### config.mk
export PLATFORM = ihp-sg13g2
export DESIGN_NAME = uart_rx_axis_fifo
export DESIGN_NICKNAME = d
export VERILOG_FILES = /design/src/rtl/uart_rx_axis_fifo.sv
export SDC_FILE = /design/constraint.sdc
export NUM_CORES = 1
export LEC_CHECK = 0
export BUFFER_PORTS_ARGS = -buffer_cell sg13g2_buf_2
export CORE_UTILIZATION = 55
export DETAILED_ROUTE_END_ITERATION = 16
export PLACE_DENSITY_LB_ADDON = 0.08
export REMOVE_ABC_BUFFERS = 1
export SYNTH_ARGS = -nofsm -noshare
export SYNTH_HDL_FRONTEND = slang
export SYNTH_SLANG_ARGS = --single-unit
### constraint.sdc
create_clock -name clk -period 1 [get_ports clk]
set_input_delay 0.05 -clock clk [delete_from_list [all_inputs] [get_ports clk]]
set_output_delay 0.05 -clock clk [all_outputs]
set_load 0.02 [all_outputs]
### src/rtl/uart_rx_axis_fifo.sv
// UART receive byte FIFO with an AXI4-Stream master output and sticky overflow.
// Define UART_RX_PERR_DROP_EN to discard parity-error bytes instead of tagging them.
module uart_rx_axis_fifo #(
  parameter int DATA_BITS = 8,
  parameter int FIFO_DEPTH = 16,
  localparam int CW = $clog2(FIFO_DEPTH) + 1
) (
  input  logic                 clk,
  input  logic                 rst,
  input  logic [DATA_BITS-1:0] rx_data,
  input  logic                 rx_valid,
  input  logic                 parity_error,
  output logic [DATA_BITS-1:0] m_axis_tdata,
  output logic                 m_axis_tuser,
  output logic                 m_axis_tvalid,
  input  logic                 m_axis_tready,
  output logic [CW-1:0]        fifo_count,
  output logic                 overflow,
  input  logic                 clr_overflow
);

  localparam int AW = $clog2(FIFO_DEPTH);
`ifdef UART_RX_PERR_DROP_EN
  localparam int EW = DATA_BITS;
`else
  localparam int EW = DATA_BITS + 1;
`endif

  logic [EW-1:0] mem [FIFO_DEPTH];
  logic [AW-1:0] wr_ptr;
  logic [AW-1:0] rd_ptr;
  logic [EW-1:0] entry;
  logic [EW-1:0] head;
  logic          wr;
  logic          pop;
  logic          full;
  logic          wr_ok;
  logic          drop;

`ifdef UART_RX_PERR_DROP_EN
  assign wr           = rx_valid & ~parity_error;
  assign entry        = rx_data;
  assign m_axis_tdata = head;
  assign m_axis_tuser = 1'b0;
`else
  assign wr           = rx_valid | parity_error;
  assign entry        = {parity_error, rx_data};
  assign m_axis_tdata = head[DATA_BITS-1:0];
  assign m_axis_tuser = head[DATA_BITS];
`endif

  assign head          = mem[rd_ptr];
  assign m_axis_tvalid = (fifo_count != '0);
  assign full          = (fifo_count == CW'(FIFO_DEPTH));
  assign pop           = m_axis_tvalid & m_axis_tready;
  // a same-cycle pop frees the slot a full FIFO needs
  assign wr_ok         = wr & (~full | pop);
  assign drop          = wr & full & ~pop;

  always_ff @(posedge clk) begin
    if (!rst && wr_ok) begin
      mem[wr_ptr] <= entry;
    end
  end

  always_ff @(posedge clk) begin
    if (rst) begin
      wr_ptr     <= '0;
      rd_ptr     <= '0;
      fifo_count <= '0;
      overflow   <= 1'b0;
    end else begin
      if (wr_ok) begin
        wr_ptr <= wr_ptr + AW'(1);
      end
      if (pop) begin
        rd_ptr <= rd_ptr + AW'(1);
      end
      fifo_count <= fifo_count + CW'(wr_ok) - CW'(pop);
      if (drop) begin
        overflow <= 1'b1;
      end else if (clr_overflow) begin
        overflow <= 1'b0;
      end
    end
  end

endmodule

==> flow_summary.yaml, run 1 <==
timing:
  rsz0062_at_grt: "true"
  skew_ps: 6.819
  finalSetupViolations: 168
  slew_headroom: 0.9040
  tightest_slew_ps: 240.7
  maxSlewViolCount: 0
  period_share: 1.371
  fin_crit_ps: 1371
  finalHoldViolCount: 0
  worst_slack_ps: -370.9
  drv_fanout: 1
  fmax_mhz: 729.4
  hold_ws_ps: 69.56
cells_and_area:
  nets: 875
  area.growth.synth_to_final_pct: 27.15
  final_cells: 861
  design_area_um2: 18240
  drive_above_1_share: 0.2079
  num_antenna_cells: 0
synthesis:
  ys_seq_area_frac: 0.5531
  synth-compound-area-share: 0.02600
  yosysTopAreaCellShare: 0.5531
  synth_area_leaders: "dfrbpq_1 (55%), mux2_1 (19%), mux4_1 (9.6%)"
  yosysTopAreaCell: "dfrbpq_1"
  synth_area_um2: 14350
  synth_mux_area_frac: 0.2840
  synth_seq_cells: 162
  synth_ff_type: "dfrbpq_1"
  synth_xor_area_frac: 0.004047
  synth_comb_area_leader: "multiplexers"
  avgSynthCellArea_um2: 26.67
  synth_cell_type_count: 37
  synth-simple-area-share: 0.05741
  ys_warn_count: 1
  syn-instance-count: 538
critical_path:
  setup.worst_path.class: "flop to primary output"
  cp-start-kind: "flop"
  crit_arrival_ps: 1320
  cp-end-kind: "primary output"
  worstPathMaxFanout: 6
  cp.required_ps: 950
hold_path:
  holdCritPathClass: "input pin to flop"
placed_design:
  post-place-cells: 779
  place_area_um2: 16070
  io_buffers: 29
  routabilityCongestion: 0.4422
  dpl.hpwl_mm: 17.84
pwr:
  max-vdd-ir-drop_uv: 34550
  p_leak_nw: 614.8
  p_per_area_nw_per_um2: 1051
outcome:
  violations: "fanout limit, setup timing"
  status: "finished, violations left"
die:
  ios: 30
  fp.dieH_um: 196.5
  rows: 42
  dieArea_um2: 38620
  core_um2: 25530
  nWellTaps: 0
  dieWidth_um: 196.5
  start_util: 0.5620
routing:
  via_per_inst: 5.734
  drc: 0
  drt_pre_antenna_iters: 4
  ant_nets: 0
  vias: 4937
  post_drt_wl_per_cell_um: 29.06
  wirelength_mm: 25.02
  drt_iter0_markers: 228
cts:
  clk_pin_slew_ps: 20
  numCtsBuffers: 49
  cts_root_buffer: "buf_8"
  clock-sinks: 162
  clock_latency_ps: 370
  cts_tree: "built"
  h-tree-depth: 5
  clk_path_buf_depth: 3
global_routing:
  grt_pass1_vias: 5345
  grt_usage: 0.08803
  gr-total-overflow: 0
  grt_start_max_net_pins: 17
  grt_pass1_wl_mm: 38.38
  antenna_found_initial: 0
job:
  drv_cap: 0
==> what timing repair did <==
action                                  4_1_cts  5_1_grt
pin swaps                                    36       17
setup buffers                                 7       17
endpoints found under the setup margin      166      171
resized for setup                            48       17
hold buffers                                  9        0
hold endpoints to repair                     17        0
gates cloned                                  0        0
==> synthesized netlist by cell type, types with 4 or more instances <==
cell type,instances
a21oi_1,5
a22oi_1,20
buf_1,8
buf_2,8
buf_4,13
buf_8,30
dfrbpq_1,162
inv_1,6
mux2_1,149
mux4_1,36
nand2_1,18
nand3_1,6
nand4_1,11
nor2_1,16
nor2b_1,6
nor3_1,4
nor3_2,5
o21ai_1,6
==> area by class of cell <==
cell class | count | area [µm²]
tie cells | 162 | 1176
multi-input cells | 309 | 5405
clock inverters | 2 | 10.89
flip-flops and latches | 162 | 7954
clock buffers | 49 | 1504
fillers | 1043 | 7285
repair buffers | 171 | 2159
inverters | 6 | 34.47
==> final timing paths <==
kind                  from       endpoint  slack (ps)  cells after the start
max                   flop   m_axis_tuser        -370                      6
min                    rst      wr_ptr[1]          70                      4
max reg2reg  fifo_count[1]  fifo_count[3]        -140                      7
min reg2reg     mem[14][7]     mem[14][7]         320                      1
==> report_power, final <==
part	internal [mW]	switching [mW]
registers	9.93	0.310
logic	1.22	0.860
clock network	4.74	2.12
total	15.9	3.29
==> flip-flops by register name (all words and copies together) (netlist names), named ones only <==
signal	cells
rd_ptr	4
wr_ptr	4
mem	144
fifo_count	5
overflow	1
==> through the flow <==
stage                     setup slack, ps    util  power, mW  TNS [ps]
final                              -370.9  0.7146      19.18    -16500
after global routing               -461.1  0.7146      19.73    -28430
after CTS                          -410.5  0.7082      19.21    -15640
after detailed placement           -132.3  0.6296      12.24    -13060
after global placement             -124.3  0.6296      12.19    -10640
after floorplan                    -619.0       -      11.54    -36580
==> critical path: stages, from the launching register on <==
cell      delay (ps)
dfrbpq_2         220
buf_8            110
buf_1            100
mux4_1           240
a22oi_1          110
nand2_1           70
buf_2            110
==> metal layers <==
layer | wire (µm) | global-route usage | up-vias
Metal3 | 10920 | 0.1395 | 68
Metal2 | 13600 | 0.2181 | 2250
Metal1 | - | - | 2619
Metal4 | 497 | 0.003216 | 0
Metal5 | 0 | 0 | -
==> cell usage in the layout (no fill, tap or decap), types with 4 or more instances in the layout <==
master         synthesis  routed
nand3_1                6       6
a22oi_1               20      20
buf_8                 30      65
nand2_1               18      10
buf_4                 13       5
nor3_2                 5       7
inv_1                  6       7
nor2b_1                6       4
buf_16                 0      21
nand4_1               11      11
nand2_2                1       9
buf_2                  8      48
nor2_1                16      13
mux4_1                36      36
dfrbpq_1             162     152
dlygate4sd3_1          0       9
buf_1                  8      72
mux2_1               149     149
o21ai_1                6       6
tiehi                  1     162
dfrbpq_2               0      10
a21oi_2                2       4
==> kinds of logic (layout without fill, tap and decap cells) <==
kind of cell,count (synthesis),count (layout)
other cells,1,162
simple gates,85,85
buf+inv,66,228
xor+xnor,4,4
compound gates,35,35
flops,162,162
mux,185,185
Note: power is estimated with default switching activity, not from simulation.
==> inputs of run 2 (changes only) <==
CORE_UTILIZATION = 45   (was 55)
REMOVE_ABC_BUFFERS = default   (was 1)
==> run 2 against run 1 <==
The run still ends with fanout limit, setup timing unresolved. Sequential share of layout area decreased by 0.74 points. Critical path depth shrank 1. First-iteration DRC count shrank 5.7%. Worst hold slack worse by 10 ps. Routed wire length rose by 1.6%. Final area grew 1.7%. Sequential power about the same. Cell count up 1.0%. Largest power group unchanged. Highest routed layer is now Metal5.
==> flow_summary.yaml, run 2 (synthesis gave the netlist of run 1 again) <==
cells_and_area:
  mostFrequentLayoutCell: "tiehi"
  reg.largest.list: "mem: 144 flops, fifo_count: 5 flops"
  area.growth.synth_to_final_pct: 29.30
  drive_above_1_share: 0.2126
  largest_reg_flops: 144
  nets: 883
  num_antenna_cells: 0
  largest-register: "mem"
  layout_common_cells: "tiehi (162), dfrbpq_1 (154), mux2_1 (149)"
  design_area_um2: 18550
routing:
  wl_metal3_mm: 11.83
  post_drt_wl_per_cell_um: 29.21
  via_per_inst: 5.659
  wirelength_mm: 25.41
  ant_nets: 0
  vias: 4923
  drt_pre_antenna_iters: 4
  drt_iter0_markers: 215
  wl_metal4_um: 459
  drc: 0
  routedLengthmetal2_mm: 13.11
placed_design:
  dp_slack_ps: -146.7
  routabilityCongestion: 0.4763
  io_buffers: 29
  dpl.hpwl_mm: 18.58
  place_area_um2: 16290
die:
  dieArea_um2: 45610
  core_um2: 30960
  ios: 30
  nWellTaps: 0
  rows: 46
  dieWidth_um: 213.6
  start_util: 0.4634
  fp.dieH_um: 213.6
critical_path:
  cp.required_ps: 950
  cp-start-kind: "flop"
  setup.worst_path.class: "flop to primary output"
  crit_arrival_ps: 1330
  r2r_cells: 8
  r2r-end: "rd_ptr[1]"
  rrSetupSlack_ps: -220
  cp-end-kind: "primary output"
  worstPathMaxFanout: 7
  r2r_start: "fifo_count[1]"
hold_path:
  holdCritPathClass: "input pin to flop"
  min_from: "rx_data[0]"
  hold_path_depth: 3
  hold_end: "mem[14][0]"
cts:
  clk_path_buf_depth: 3
  numCtsBuffers: 49
  h-tree-depth: 5
  clock-sinks: 162
  clock_latency_ps: 370
  cts_root_buffer: "buf_8"
  cts_tree: "built"
  clk_pin_slew_ps: 30
timing:
  hold_ws_ps: 59.15
  worst_slack_ps: -384.9
  drv_fanout: 1
  rsz0062_at_grt: "true"
  tightest_slew_ps: 245.0
  fin_tns_setup_ps: -23970
  slew_headroom: 0.9023
  fmax_mhz: 722.1
  skew_ps: 5.222
  period_share: 1.385
  maxSlewViolCount: 0
  fin_crit_ps: 1385
  finalHoldViolCount: 0
  finalSetupViolations: 168
outcome:
  violations: "fanout limit, setup timing"
  status: "finished, violations left"
global_routing:
  grt_usage: 0.07716
  grt_start_max_net_pins: 17
  antenna_found_initial: 0
  grt_pass1_vias: 5580
  gr-total-overflow: 0
  grt_pass1_wl_mm: 39.36
pwr:
  p_per_area_nw_per_um2: 1035
  max-vdd-ir-drop_uv: 35930
  p_leak_nw: 930.4
job:
  drv_cap: 0
==> run 2: cell count changes in the layout (fill, tap and decap cells not counted), moves of 2 or more <==
cell      previous run  this run
buf_16              21        27
buf_4                5        13
buf_2               48        46
buf_8               65        62
dfrbpq_1           152       154
dfrbpq_2            10         8
==> run 2: how the worst max path moves through the flow <==
stage               slack [ps]  depth (start not counted)              end
floorplan                 -140                          7       mem[13][8]
global placement          -150                          6        mem[7][8]
detailed placement        -150                          5             flop
CTS                       -430                          5     m_axis_tuser
global route              -480                          5  m_axis_tdata[2]
finish                    -380                          5  m_axis_tdata[3]
==> run 2: what timing repair did <==
action / in CTS / in global routing
hold endpoints to repair: 20 / 0
setup buffers: 15 / 18
pin swaps: 18 / 22
setup endpoints to repair: 166 / 174
gates resized for setup: 38 / 26
hold buffers: 10 / 0
cloned: 0 / 0
==> run 2: where the power goes <==
group	total [mW]	switching (mW)	internal (mW)
Combinational	2.10	0.865	1.23
Sequential	10.2	0.301	9.93
Clock	6.88	2.12	4.76
==> run 2: layer usage <==
metal	part of all wire	global-route usage
Metal4	0.018	0
Metal3	0.47	0.1291
Metal5	0.00035	0
Metal2	0.52	0.1848
==> run 2: final cells by class <==
| cell class | count | area, µm² |
|---|---|---|
| Fill cell | 1486 | 12410 |
| Sequential cell | 162 | 7951 |
| Multi-Input combinational cell | 309 | 5411 |
| Timing Repair Buffer | 179 | 2460 |
| Clock buffer | 50 | 1511 |
| Tie cell | 162 | 1176 |
| Inverter | 6 | 32.66 |
| Clock inverter | 2 | 10.89 |
==> run 2: stage by stage <==
step | total power [mW] | utilization | cells
2_1_floorplan | 11.70 | - | 699
3_3_place_gp | 12.24 | 0.5262 | 792
3_5_place_dp | 12.29 | 0.5262 | 792
4_1_cts | 19.29 | 0.5949 | 867
5_1_grt | 19.82 | 0.5991 | 870
6_report | 19.21 | 0.5991 | 870
==> run 2: critical path, stage by stage, from the launching register on <==
cell and delay, ps:
dfrbpq_2 240, buf_8 130, mux4_1 230, a22oi_1 170, nand2_1 100, buf_2 110
==> inputs of run 3 (changes only) <==
==> constraint.sdc (replaced) <==
create_clock -name clk -period 1 [get_ports clk]
set_input_delay 0.1 -clock clk [delete_from_list [all_inputs] [get_ports clk]]
set_output_delay 0.1 -clock clk [all_outputs]
set_load 0.02 [all_outputs]
==> run 3 against run 2 <==
Routed wire length did not move. Maximum frequency down 3.4%. The flow still finishes with violations (fanout limit, setup timing). Critical path depth did not move. Critical endpoint unchanged. Combinational power increased by 8%.
==> flow_summary.yaml, run 3 (synthesis gave the netlist of run 1 again) <==
die:
  ios: 30
  dieArea_um2: 45610
  rows: 46
  dieWidth_um: 213.6
  nWellTaps: 0
  core_um2: 30960
  start_util: 0.4634
  fp.dieH_um: 213.6
routing:
  drc: 0
  post_drt_wl_per_cell_um: 29.35
  drt_pre_antenna_iters: 5
  ant_nets: 0
  vias: 4843
  via_per_inst: 5.592
  wirelength_mm: 25.41
  drt_iter0_markers: 230
pwr:
  p_switching_mw: 3.319
  max-vdd-ir-drop_uv: 12430
  p_per_area_nw_per_um2: 1038
  clkPwrFrac: 0.355
  power_frac_comb: 0.117
  p_leak_nw: 929.6
  seqPwrFrac: 0.528
  p_int_mw: 16.07
  p_sw_frac: 0.1712
timing:
  period_share: 1.434
  fin_crit_ps: 1434
  worst_slack_ps: -433.8
  finalHoldViolCount: 0
  finalSetupViolations: 171
  fin_tns_setup_ps: -28400
  maxSlewViolCount: 0
  skew_ps: 6.301
  slew_headroom: 0.9124
  drv_fanout: 1
  tightest_slew_ps: 219.7
  fmax_mhz: 697.5
  rsz0062_at_grt: "true"
cells_and_area:
  layout_common_cells: "tiehi (162), dfrbpq_1 (155), mux2_1 (149)"
  reg.largest.list: "mem: 144 flops, fifo_count: 5 flops"
  multi_input_area_um2: 5430
  largest-register: "mem"
  num-fill-cells: 1466
  design_area_um2: 18680
  area.growth.synth_to_final_pct: 30.21
  drive_above_1_share: 0.2159
  mostFrequentLayoutCell: "tiehi"
  nets: 880
  seqCellArea_um2: 7949
  largest_reg_flops: 144
  num_antenna_cells: 0
global_routing:
  grt_pass1_wl_mm: 39.29
  grt_pass1_vias: 5467
  grt_usage: 0.07714
  gr-total-overflow: 0
  grt_start_max_net_pins: 17
  antenna_found_initial: 0
critical_path:
  critPathSlowestCell: "dfrbpq_2"
  worstPathCellList: "buf_8 -> mux4_1 -> a22oi_1 -> nand2_1 -> buf_2"
  cp-start-kind: "flop"
  slowest_delay_ps: 230
  crit_arrival_ps: 1330
  cp-end-kind: "primary output"
  cp.required_ps: 900
  setup.worst_path.class: "flop to primary output"
  worstPathMaxFanout: 6
cts:
  numCtsBuffers: 49
  clk_path_buf_depth: 3
  cts_root_buffer: "buf_8"
  clk_pin_slew_ps: 30
  clock-sinks: 162
  cts_tree: "built"
  clock_latency_ps: 370
  h-tree-depth: 5
hold_path:
  holdCritPathClass: "input pin to flop"
placed_design:
  dpl.hpwl_mm: 18.60
  place_area_um2: 16190
  io_buffers: 29
  routabilityCongestion: 0.4750
job:
  drv_cap: 0
outcome:
  status: "finished, violations left"
  violations: "fanout limit, setup timing"
run 3: changes by cell type in the layout (fill, tap and decap cells not counted), moves of 2 or more:
cell / before / now
buf_8: 62 / 73
buf_4: 13 / 5
buf_2: 46 / 40
nand2_1: 11 / 9
nand2_2: 8 / 10
run 3: worst max-delay path, delay by kind of cell, from the launching register on:
family	cells	cell delay, ps
buf+inv	2	240
flops	1	230
mux	1	230
compound gates	1	160
simple gates	1	110
run 3: power by group through the flow:
stage / registers [mW] / clock network, mW / logic [mW]
after detailed placement: 10.3 / 0 / 1.96
after global placement: 10.3 / 0 / 1.92
after floorplan: 10.2 / 0 / 1.52
final: 10.2 / 6.88 / 2.27
after global routing: 10.3 / 7.27 / 2.44
after CTS: 10.3 / 6.96 / 2.17
run 3: routing by layer:
layer | track usage | vias to the layer above | wire [µm]
Metal2 | 0.1923 | 2176 | 13990
Metal1 | - | 2635 | -
Metal5 | 0 | - | 0
Metal4 | 0 | 0 | 182
Metal3 | 0.1232 | 32 | 11240
run 3: layout make-up:
cell class / count / share of cell area
Clock buffer: 49 / 0.08051
Clock inverter: 2 / 0.0005827
Inverter: 6 / 0.001845
Multi-Input combinational cell: 309 / 0.2907
Sequential cell: 162 / 0.4255
Tie cell: 162 / 0.06293
Timing Repair Buffer: 176 / 0.1380
run 3: path summary, 6_finish.rpt:
| path | startpoint | to | slack, ps | cells past startpoint |
|---|---|---|---|---|
| setup / recovery | flop | m_axis_tdata[3] | -430 | 5 |
| hold / removal | rx_data[6] | mem[5][6] | 100 | 3 |
| setup reg to reg | fifo_count[3] | mem[14][5] | -210 | 8 |
| hold reg to reg | mem[0][3] | mem[0][3] | 310 | 1 |
run 3: metrics by stage:
step	power (mW)	util	cells	hold slack, ps	setup slack (ps)
2_1_floorplan	11.71	-	699	260.5	-142.8
3_3_place_gp	12.24	0.5228	788	307.9	-144.0
3_5_place_dp	12.28	0.5228	788	309.5	-178.3
4_1_cts	19.38	0.5945	865	68.76	-463.1
5_1_grt	20.02	0.6034	866	80.97	-513.3
6_report	19.39	0.6034	866	103.9	-433.8
run 3: timing repair:
action,CTS,global route
setup endpoints to repair,170,173
resized for setup,55,35
hold endpoints to repair,14,0
hold buffers,9,0
pin swaps,30,22
setup buffers,20,9
cloned,0,0
